$ cat config.mk
export PLATFORM = asap7
export DESIGN_NAME = alu_mc
export DESIGN_NICKNAME = d
export VERILOG_FILES = /design/src/rtl/alu_mc.sv
export SDC_FILE = /design/constraint.sdc
export NUM_CORES = 1
export LEC_CHECK = 0
export CORE_UTILIZATION = 51
export CORNER = BC
export CTS_BUF_LIST = BUFx2_ASAP7_75t_R
export DETAILED_ROUTE_END_ITERATION = 12
export DONT_BUFFER_PORTS = 1
export PLACE_DENSITY = 0.69
export SLEW_MARGIN = 20
export SYNTH_ARGS = -nofsm -noshare
export SYNTH_HDL_FRONTEND = slang
export SYNTH_SLANG_ARGS = --single-unit
$ cat constraint.sdc
# times in ps, capacitances in fF
create_clock -name clk -period 490 [get_ports clk]
set_clock_uncertainty 20 [all_clocks]
set_input_delay 24.5 -clock clk [delete_from_list [all_inputs] [get_ports clk]]
set_output_delay 24.5 -clock clk [all_outputs]
set_load 0.5 [all_outputs]
$ cat src/rtl/alu_mc.sv
// Multi-cycle ALU: single-cycle logic/add ops plus an iterative shift-add
// multiplier, with an architectural flag register written on request.
module alu_mc #(
    parameter int WIDTH = 8
) (
    input  logic             clk,
    input  logic             rst,
    input  logic             in_valid,
    output logic             in_ready,
    input  logic [3:0]       op,
    input  logic [WIDTH-1:0] a,
    input  logic [WIDTH-1:0] b,
    input  logic             fi,
    output logic [WIDTH-1:0] out,
    output logic             out_valid,
    output logic             carry,
    output logic             zero,
    output logic             negative,
    output logic             overflow
);

    localparam int M  = WIDTH - 1;
    localparam int CW = $clog2(WIDTH);
    localparam logic [CW-1:0] CNT_INIT = CW'(WIDTH - 2);

    localparam logic [3:0] OP_ADD = 4'd0;
    localparam logic [3:0] OP_SUB = 4'd1;
    localparam logic [3:0] OP_ADC = 4'd2;
    localparam logic [3:0] OP_SBC = 4'd3;
    localparam logic [3:0] OP_AND = 4'd4;
    localparam logic [3:0] OP_OR  = 4'd5;
    localparam logic [3:0] OP_XOR = 4'd6;
    localparam logic [3:0] OP_NOT = 4'd7;
    localparam logic [3:0] OP_SHL = 4'd8;
    localparam logic [3:0] OP_SHR = 4'd9;
    localparam logic [3:0] OP_MUL = 4'd10;

    typedef enum logic {
        IDLE,
        MUL_BUSY
    } state_e;

    state_e             state_q, state_d;
    logic [WIDTH-1:0]   out_q, out_d;
    logic               out_valid_q, out_valid_d;
    logic               carry_q, carry_d;
    logic               zero_q, zero_d;
    logic               neg_q, neg_d;
    logic               ovf_q, ovf_d;
    logic               fi_q, fi_d;
    logic [CW-1:0]      cnt_q, cnt_d;
    logic [2*WIDTH-1:0] acc_q, acc_d;
    logic [2*WIDTH-1:0] mcand_q, mcand_d;
    logic [WIDTH-1:0]   mplier_q, mplier_d;

    logic [WIDTH:0]     ext;
    logic [WIDTH:0]     cin_ext;
    logic [WIDTH-1:0]   res;
    logic               res_c;
    logic               res_v;
    logic [2*WIDTH-1:0] mul_sum;
    logic               accept;

    assign in_ready  = !rst && (state_q == IDLE);
    assign accept    = in_valid && in_ready;
    assign out       = out_q;
    assign out_valid = out_valid_q;
    assign carry     = carry_q;
    assign zero      = zero_q;
    assign negative  = neg_q;
    assign overflow  = ovf_q;

    // Single-cycle datapath; carry flop is already current for ADC/SBC
    // because every single-cycle op writes flags on its acceptance edge.
    always_comb begin
        cin_ext = {{WIDTH{1'b0}}, carry_q};
        ext     = '0;
        res     = a;
        res_c   = 1'b0;
        res_v   = 1'b0;
        case (op)
            OP_ADD, OP_ADC: begin
                ext = {1'b0, a} + {1'b0, b};
                if (op == OP_ADC) ext = ext + cin_ext;
                res   = ext[M:0];
                res_c = ext[WIDTH];
                res_v = (a[M] == b[M]) && (res[M] != a[M]);
            end
            OP_SUB, OP_SBC: begin
                ext = {1'b0, a} - {1'b0, b};
                if (op == OP_SBC) ext = ext - cin_ext;
                res   = ext[M:0];
                res_c = ext[WIDTH];
                res_v = (a[M] != b[M]) && (res[M] != a[M]);
            end
            OP_AND: res = a & b;
            OP_OR:  res = a | b;
            OP_XOR: res = a ^ b;
            OP_NOT: res = ~a;
            OP_SHL: begin
                res   = {a[M-1:0], 1'b0};
                res_c = a[M];
            end
            OP_SHR: begin
                res   = {1'b0, a[M:1]};
                res_c = a[0];
            end
            default: res = a;
        endcase
    end

    always_comb begin
        state_d     = state_q;
        out_d       = out_q;
        out_valid_d = 1'b0;
        carry_d     = carry_q;
        zero_d      = zero_q;
        neg_d       = neg_q;
        ovf_d       = ovf_q;
        fi_d        = fi_q;
        cnt_d       = cnt_q;
        acc_d       = acc_q;
        mcand_d     = mcand_q;
        mplier_d    = mplier_q;
        mul_sum     = acc_q + (mplier_q[0] ? mcand_q : '0);

        case (state_q)
            IDLE: begin
                if (accept && op == OP_MUL) begin
                    // First partial product is taken on the accept edge.
                    state_d  = MUL_BUSY;
                    fi_d     = fi;
                    cnt_d    = CNT_INIT;
                    acc_d    = b[0] ? {{WIDTH{1'b0}}, a} : '0;
                    mcand_d  = {{(WIDTH-1){1'b0}}, a, 1'b0};
                    mplier_d = {1'b0, b[M:1]};
                end else if (accept) begin
                    out_d       = res;
                    out_valid_d = 1'b1;
                    if (fi) begin
                        carry_d = res_c;
                        zero_d  = (res == '0);
                        neg_d   = res[M];
                        ovf_d   = res_v;
                    end
                end
            end
            MUL_BUSY: begin
                acc_d    = mul_sum;
                mcand_d  = {mcand_q[2*WIDTH-2:0], 1'b0};
                mplier_d = {1'b0, mplier_q[M:1]};
                cnt_d    = cnt_q - 1'b1;
                if (cnt_q == '0) begin
                    state_d     = IDLE;
                    out_d       = mul_sum[M:0];
                    out_valid_d = 1'b1;
                    if (fi_q) begin
                        carry_d = |mul_sum[2*WIDTH-1:WIDTH];
                        zero_d  = (mul_sum[M:0] == '0);
                        neg_d   = mul_sum[M];
                        ovf_d   = 1'b0;
                    end
                end
            end
            default: state_d = IDLE;
        endcase
    end

    always_ff @(posedge clk) begin
        if (rst) begin
            state_q     <= IDLE;
            out_q       <= '0;
            out_valid_q <= 1'b0;
            carry_q     <= 1'b0;
            zero_q      <= 1'b0;
            neg_q       <= 1'b0;
            ovf_q       <= 1'b0;
            fi_q        <= 1'b0;
            cnt_q       <= '0;
            acc_q       <= '0;
            mcand_q     <= '0;
            mplier_q    <= '0;
        end else begin
            state_q     <= state_d;
            out_q       <= out_d;
            out_valid_q <= out_valid_d;
            carry_q     <= carry_d;
            zero_q      <= zero_d;
            neg_q       <= neg_d;
            ovf_q       <= ovf_d;
            fi_q        <= fi_d;
            cnt_q       <= cnt_d;
            acc_q       <= acc_d;
            mcand_q     <= mcand_d;
            mplier_q    <= mplier_d;
        end
    end

endmodule

==> results.json, run 1 <==
{
  "syn_to_final_growth_pct": 2.815,
  "place_congestion": 0.5962,
  "htreeDepth": 2,
  "hold_ws_ps": 2.605,
  "cts.sinks": 56,
  "clockBufferDepth": 2,
  "num_rows": 48,
  "critPathArrivalTime_ps": 437,
  "setup-tns-final_ps": 0,
  "yosys_register_bits": 56,
  "cp-start-kind": "register",
  "rsz0062_at_grt": "no",
  "vias": 7324,
  "grt_pass1_wl_um": 3324,
  "initial_utilization_pct": 51.69,
  "cp.required_ps": 506,
  "vdd_drop_max_v": 0.001512,
  "die_x_um": 15.10,
  "drc": 0,
  "drive_gt1_share_pct": 40.05,
  "cts_root_buf": "BUFx2",
  "totalWireLength_um": 2167,
  "io_pins": 38,
  "dr.pass1.iters": 4,
  "layout_common_cells": "64 x OA21x2, 61 x INVx1, 56 x NOR2x1, 56 x DFFHQNx1, 50 x BUFx2",
  "hp-class": "in2reg",
  "path_cells": "OR3x1, INVx1, FAx1, OR2x2, OR5x1, AO33x2, AND4x2, OA31x2, NOR2x1, FAx1, XNOR2x2, XNOR2x2, NAND3x1, OR5x1, OA22x2, OA31x2",
  "ys_warn_count": 1,
  "grt_pass1_vias": 6433,
  "netlist_instances": 747,
  "tritoncts": "built",
  "crit_buf_inv": 1,
  "grt_util_all_layers_pct": 11.25,
  "slew_viol_final": 0,
  "layout_commonest_cell": "OA21x2",
  "die_area_um2": 228.0,
  "ys_seq_area_share_pct": 18.65,
  "reg2reg_slack_ps": 69,
  "grt_max_degree": 44,
  "hpwlAfterDp_um": 1525,
  "cts.clk_slew.worst_paths_ps": 41,
  "period_share_pct": 85.88,
  "ant_nets": 0,
  "slew_headroom_pct": 33.81,
  "dieHeight_um": 15.10,
  "max_cap_violations": 0,
  "hold_violations": 0,
  "cts_inserted_buffers": 5,
  "syn_nets": 776,
  "routedWlPerCell_um": 2.580,
  "max_freq_mhz": 2376,
  "synthDistinctLibCells": 43,
  "critPathKind": "reg2reg",
  "fin_crit_ps": 420.8,
  "outcome": "completed",
  "n_antenna_cell": 0,
  "overflow": 0,
  "worst_pin_slew_ps": 211.8,
  "nets": 772,
  "critPathMaxStageDelay_ps": 53,
  "port_buffers": 0,
  "clock_latency_ps": 47,
  "drt-vias-per-instance": 8.719,
  "critical-path-top-delay-family": "simple AND/OR/NAND/NOR gates",
  "critPathSlowestCell": "DFFHQNx1",
  "p_leak_nw": 60.84,
  "power_w": 0.0003896,
  "endpoint_kind": "register",
  "drt_iter0_drc": 195,
  "cp_max_fo": 5,
  "syn-mean-instance-area_um2": 0.1172,
  "setup_viol": 0,
  "synth_area_um2": 87.54,
  "coreArea_um2": 169.4,
  "cellPowerDensity_nw_per_um2": 4329
}
[per-layer routing]
metal	up-vias	routed length, µm	global-route usage (%)
M1	2694	-	-
M2	3984	773	25.77
M3	588	1109	23.78
M4	58	230	2.426
M5	0	54	2.110
M6	0	0	0
M7	-	0	0
[worst min-delay path, cell delays in order]
cell	delay [ps]
BUFx2	12
INVx1	12
OA22x2	16
OA21x2	12
NOR2x1	6
[worst paths after layout]
path         depth (start not counted)        from          end
max reg2reg                         16  mcand_q[1]        carry
min reg2reg                          1      out[1]       out[1]
min                                  5        b[3]  mplier_q[2]
max                                 16  mcand_q[1]        carry
[area by class of cell]
| type | instances | area, µm² |
|---|---|---|
| Fill cell | 905 | 79.36 |
| Clock inverter | 3 | 0.2333 |
| Multi-Input combinational cell | 569 | 63.92 |
| Tap cell | 96 | 2.799 |
| Sequential cell | 56 | 16.33 |
| Inverter | 62 | 2.726 |
| Timing Repair Buffer | 49 | 3.630 |
| Clock buffer | 5 | 0.3645 |
[cell usage after synthesis (all sizes together)]
cell	n	area share, %
NOR3	8	1.5
AND3	25	2.5
OR4	20	2.3
NAND3	2	0.37
AO21	35	3.5
AO221	16	2.7
AND4	15	1.8
DFFHQN	56	19
FA	5	1.2
XOR2	14	2.6
OA211	20	2.7
AOI221	4	0.93
AO222	4	0.80
AOI211	9	1.8
INV	62	3.1
AO31	1	0.27
OA222	6	1.2
NOR2	56	5.6
BUF	60	5.2
AO22	7	1.0
MAJ	8	1.2
OR2	28	2.8
OR5	9	1.2
AND5	7	0.93
AOI22	4	0.67
OA31	3	0.75
XNOR2	35	6.5
AOI21	15	2.0
OAI21	4	0.53
OR3	45	4.5
OA21	64	7.5
NAND2	26	2.6
AO32	14	1.9
AND2	40	4.0
AO33	2	0.33
OA22	16	2.7
AO211	1	0.27
OAI22	1	0.17
[state kept, by name, indices dropped and copies added (netlist names)]
| signal | cells |
|---|---|
| overflow | 1 |
| out | 8 |
| acc_q | 16 |
| mplier_q | 7 |
| out_valid | 1 |
| negative | 1 |
| zero | 1 |
| mcand_q | 15 |
| state_q | 1 |
| fi_q | 1 |
| carry | 1 |
| cnt_q | 3 |
[cells by family after synthesis]
logic type | after synthesis | share of synthesized area, %
simple gates | 281 | 30.05
compound gates | 226 | 31.58
fa+ha+maj | 13 | 2.365
buf+inv | 122 | 8.328
xor+xnor | 49 | 9.027
flops | 56 | 18.65
[report_power, final]
group / switching (W) / total (W) / internal (W)
logic: 0.0000644 / 0.000132 / 0.0000677
registers: 0.00000293 / 0.000179 / 0.000176
clock network: 0.0000601 / 0.0000784 / 0.0000182
[timing repair]
action / 4_1_cts / 5_1_grt
setup buffers: 0 / 0
hold buffers: 43 / 2
hold endpoints to repair: 42 / 4
gates resized for setup: 0 / 0
[metrics by stage]
stage               instance area [µm²]  cells  util, %  setup slack [ps]
finish                            90.00    840    53.14             69.16
global route                      90.00    840    53.14             59.97
CTS                               89.86    838    53.06             72.96
detailed placement                86.12    787    50.85             77.73
global placement                  86.12    787    50.85             86.03
floorplan                         87.55    747        -             1.763
Note: power is estimated with default switching activity, not from simulation.
==> inputs of run 2 (changes only) <==
Settings changed: RECOVER_POWER set to 50.
==> run 2 against run 1 <==
Wire length unchanged. Combinational power barely moved. Highest routed layer unchanged. Largest power group unchanged. Via count is the same.
==> results.json, run 2 (synthesis results as in run 1) <==
{
  "slew_headroom_pct": 33.81,
  "nets": 772,
  "io_pins": 38,
  "grt_pass1_vias": 6433,
  "dieHeight_um": 15.10,
  "initial_utilization_pct": 51.69,
  "slew_viol_final": 0,
  "die_x_um": 15.10,
  "critPathKind": "reg2reg",
  "power_frac_seq_pct": 46.0,
  "n_antenna_cell": 0,
  "endpoint_kind": "register",
  "setup-tns-final_ps": 0,
  "hp-class": "in2reg",
  "place_congestion": 0.5962,
  "cts_setup_buffers": 0,
  "cellPowerDensity_nw_per_um2": 4330,
  "cts.hold.buffers_added": 43,
  "seqCellArea_um2": 16.33,
  "syn_to_final_growth_pct": 2.799,
  "grt_util_all_layers_pct": 11.25,
  "vdd_drop_max_v": 0.001512,
  "ant_nets": 0,
  "die_area_um2": 228.0,
  "critPathArrivalTime_ps": 437,
  "coreArea_um2": 169.4,
  "fill_cells": 905,
  "cp-start-kind": "register",
  "cts.sinks": 56,
  "vias": 7324,
  "fin_crit_ps": 420.9,
  "max_freq_mhz": 2376,
  "cts_root_buf": "BUFx2",
  "regMostFlops": "acc_q",
  "drc": 0,
  "cp_max_fo": 5,
  "p_int_w": 0.0002621,
  "totalWireLength_um": 2167,
  "hold_ws_ps": 2.605,
  "setup_viol": 0,
  "largest_reg_flops": 16,
  "port_buffers": 0,
  "clock_latency_ps": 47,
  "layout_commonest_cell": "OA21x2",
  "comb_power_share_pct": 33.9,
  "power_switching_w": 0.0001274,
  "cts_inserted_buffers": 5,
  "cp.required_ps": 506,
  "critPathLaunch": "mcand_q[1]",
  "drt-vias-per-instance": 8.719,
  "grt_pass1_wl_um": 3324,
  "finalInstanceArea_um2": 89.99,
  "layout_common_cells": "64 x OA21x2, 61 x INVx1, 56 x NOR2x1, 56 x DFFHQNx1, 51 x BUFx2",
  "p_leak_nw": 60.79,
  "worst_r2r_startpoint": "mcand_q[1]",
  "hold_violations": 0,
  "p_sw_share_pct": 32.71,
  "hpwlAfterDp_um": 1525,
  "min_from": "b[3]",
  "dr.pass1.iters": 4,
  "worst_pin_slew_ps": 211.8,
  "cts.clk_slew.worst_paths_ps": 41,
  "tritoncts": "built",
  "multi_input_area_um2": 63.92,
  "rsz0062_at_grt": "no",
  "grt_max_degree": 44,
  "routedWlPerCell_um": 2.580,
  "drive_gt1_share_pct": 40.05,
  "placed_area_um2": 86.12,
  "period_share_pct": 85.89,
  "outcome": "completed",
  "max_cap_violations": 0,
  "clockBufferDepth": 2,
  "p_clk_share_pct": 20.1,
  "drt_iter0_drc": 195,
  "num_rows": 48,
  "overflow": 0,
  "htreeDepth": 2,
  "cts-resized-gates": 0
}
-- run 2: final timing paths --
path / slack, ps / endpoint / depth (start not counted)
hold / removal: 3 / mplier_q[2] / 5
hold reg to reg: 24 / out[1] / 1
setup reg to reg: 69 / carry / 16
setup / recovery: 69 / carry / 16
-- run 2: per-stage QoR --
| step | utilization [%] | instances | power, W | setup WS [ps] |
|---|---|---|---|---|
| final | 53.13 | 840 | 0.0003896 | 69.12 |
| after global routing | 53.13 | 840 | 0.0003989 | 59.91 |
| after CTS | 53.06 | 838 | 0.0003884 | 72.96 |
| after detailed placement | 50.85 | 787 | 0.0003055 | 77.73 |
| after global placement | 50.85 | 787 | 0.0003047 | 86.03 |
| after floorplan | - | 747 | 0.0003088 | 1.763 |
-- run 2: final cells by class --
type | instances | share of cell area (%)
multi-input combinational | 569 | 71.03
sequential | 56 | 18.15
clock buffer | 5 | 0.4051
inverter | 62 | 3.030
tap | 96 | 3.111
timing repair buffer | 49 | 4.018
clock inverter | 3 | 0.2592
-- run 2: critical path: stages, from the launching register on --
cell,delay [ps]
DFFHQNx1,53
OR3x1,25
INVx1,13
FAx1,24
OR2x2,24
OR5x1,32
AO33x2,33
AND4x2,19
OA31x2,19
NOR2x1,10
FAx1,16
XNOR2x2,25
XNOR2x2,27
NAND3x1,13
OR5x1,20
OA22x2,17
OA31x2,18
-- run 2: power groups by stage --
stage | Combinational, W | Clock, W | Sequential, W
final | 0.000132 | 0.0000784 | 0.000179
after global routing | 0.000136 | 0.0000834 | 0.000179
after CTS | 0.000130 | 0.0000791 | 0.000179
after detailed placement | 0.000120 | 0 | 0.000186
after global placement | 0.000119 | 0 | 0.000185
after floorplan | 0.000124 | 0 | 0.000184
-- run 2: routing by layer --
| metal | wire length (µm) | track usage, % | vias to the layer above |
|---|---|---|---|
| M7 | 0 | 0 | - |
| M6 | 0 | 0 | 0 |
| M2 | 772 | 25.77 | 3984 |
| M3 | 1109 | 23.78 | 588 |
| M4 | 230 | 2.426 | 58 |
| M5 | 54 | 2.110 | 0 |
| M1 | - | - | 2694 |
==> inputs of run 3 (changes only) <==
Settings changed: PLACE_DENSITY 0.69 to not set, PLACE_DENSITY_LB_ADDON set to 0.2, SLEW_MARGIN 20 to not set.
==> run 3 against run 2 <==
Sequential power hardly changed. Via count decreased by 0.14%. Sequential share of layout area increased by 0.071 points. Final cell count is 0.48% lower. Clock power shrank 3.4%. Worst setup slack better by 4.4 ps. Maximum frequency rose by 1.1%. Global-route usage is 0.14 points higher. Largest power group unchanged.
==> results.json, run 3 (synthesis results as in run 1) <==
{
  "outcome": "completed",
  "cts.clk_slew.worst_paths_ps": 37,
  "regMostFlops": "acc_q",
  "setup-tns-final_ps": 0,
  "layout_commonest_cell": "OA21x2",
  "slew_viol_final": 0,
  "critPathKind": "reg2reg",
  "hpwlAfterDp_um": 1525,
  "hold_violations": 0,
  "reg2reg_depth": 16,
  "tritoncts": "built",
  "cts_root_buf": "BUFx2",
  "ant_nets": 0,
  "grt_util_m4_pct": 2.720,
  "die_area_um2": 228.0,
  "dr.pass1.iters": 4,
  "slew_headroom_pct": 38.03,
  "syn_to_final_growth_pct": 2.399,
  "cp.required_ps": 506,
  "setup_viol": 0,
  "instances_no_fill": 836,
  "drc": 0,
  "clock_latency_ps": 45,
  "grt_max_degree": 50,
  "hp-class": "in2reg",
  "overflow": 0,
  "clockBufferDepth": 2,
  "min_to": "mplier_q[5]",
  "max_freq_mhz": 2401,
  "grt_util_all_layers_pct": 11.39,
  "cellPowerDensity_nw_per_um2": 4313,
  "port_buffers": 0,
  "drive_gt1_share_pct": 39.73,
  "drt-vias-per-instance": 8.749,
  "cts.sinks": 56,
  "routedWlPerCell_um": 2.622,
  "cts_inserted_buffers": 5,
  "layout_common_cells": "64 x OA21x2, 61 x INVx1, 56 x NOR2x1, 56 x DFFHQNx1, 50 x BUFx2",
  "endpoint_kind": "register",
  "grt.busiest_layer": "M2",
  "seqCellArea_um2": 16.33,
  "worst_r2r_startpoint": "mcand_q[1]",
  "vias": 7314,
  "critPathArrivalTime_ps": 433,
  "cp-start-kind": "register",
  "n_antenna_cell": 0,
  "htreeDepth": 2,
  "grt_pass1_wl_um": 3341,
  "grt_pass1_vias": 6481,
  "vdd_drop_max_v": 0.001428,
  "min_from": "b[6]",
  "period_share_pct": 84.99,
  "grt_util_m3_pct": 24.43,
  "max_cap_violations": 0,
  "worst_pin_slew_ps": 198.3,
  "drt_iter0_drc": 184,
  "dieHeight_um": 15.10,
  "place_congestion": 0.5853,
  "multi_input_area_um2": 63.92,
  "min_path_cells": 5,
  "r2r-end": "carry",
  "io_pins": 38,
  "reg2reg_slack_ps": 74,
  "initial_utilization_pct": 51.69,
  "rsz0062_at_grt": "no",
  "place_inst": 786,
  "cp_max_fo": 5,
  "largest_reg_flops": 16,
  "p_leak_nw": 60.35,
  "grt_util_m2_pct": 25.32,
  "fin_crit_ps": 416.5,
  "nets": 768,
  "num_rows": 48,
  "totalWireLength_um": 2192,
  "die_x_um": 15.10,
  "coreArea_um2": 169.4,
  "fill_cells": 933
}
run 3: repair_timing:
action,4_1_cts,5_1_grt
setup buffers,0,0
resized for setup,0,0
endpoints found under the hold margin,42,2
hold buffers,40,2
setup endpoints to repair,0,0
run 3: worst max-delay path, stage by stage (launching register included):
cell and delay (ps):
DFFHQNx1 52, OR3x1 25, INVx1 13, FAx1 24, OR2x2 24, OR5x1 32
AO33x2 32, AND4x2 18, OA31x2 20, NOR2x1 11, FAx1 15, XNOR2x2 25
XNOR2x2 27, NAND3x1 13, OR5x1 19, OA22x2 17, OA31x2 18
run 3: where the power goes:
part           internal [W]  switching [W]
registers          0.000176     0.00000292
clock network     0.0000187      0.0000570
logic             0.0000675      0.0000644
run 3: through the flow:
step	area (µm²)	hold WS [ps]	setup WS (ps)	utilization (%)	total power (W)
after floorplan	87.55	15.58	1.763	-	0.0003088
after global placement	86.04	4.302	84.51	50.80	0.0003049
after detailed placement	86.04	4.844	78.83	50.80	0.0003057
after CTS	89.52	0.3387	77.04	52.86	0.0003851
after global routing	89.64	0.07522	63.79	52.93	0.0003961
final	89.64	3.049	73.54	52.93	0.0003866
run 3: area by class of cell:
type / count / area share, %
multi-input combinational: 569 / 71.31
sequential: 56 / 18.22
timing repair buffer: 45 / 3.676
tap: 96 / 3.123
inverter: 62 / 3.042
clock buffer: 6 / 0.4880
clock inverter: 2 / 0.1464
run 3: worst max-delay path by stage:
| stage | from | end | slack (ps) | cells past startpoint |
|---|---|---|---|---|
| finish | mcand_q[1] | carry | 74 | 16 |
| global route | mcand_q[1] | carry | 64 | 16 |
| CTS | mplier_q[0] | carry | 77 | 14 |
| detailed placement | mplier_q[0] | carry | 79 | 14 |
| global placement | mplier_q[0] | carry | 85 | 14 |
| floorplan | mplier_q[0] | carry | 2 | 19 |
run 3: routing by layer:
layer	part of all wire [%]	vias up	wire length, µm
M7	0	-	0
M2	36	4046	786
M1	-	2686	-
M4	11	53	231
M3	51	529	1118
M5	2.6	0	56
M6	0	0	0
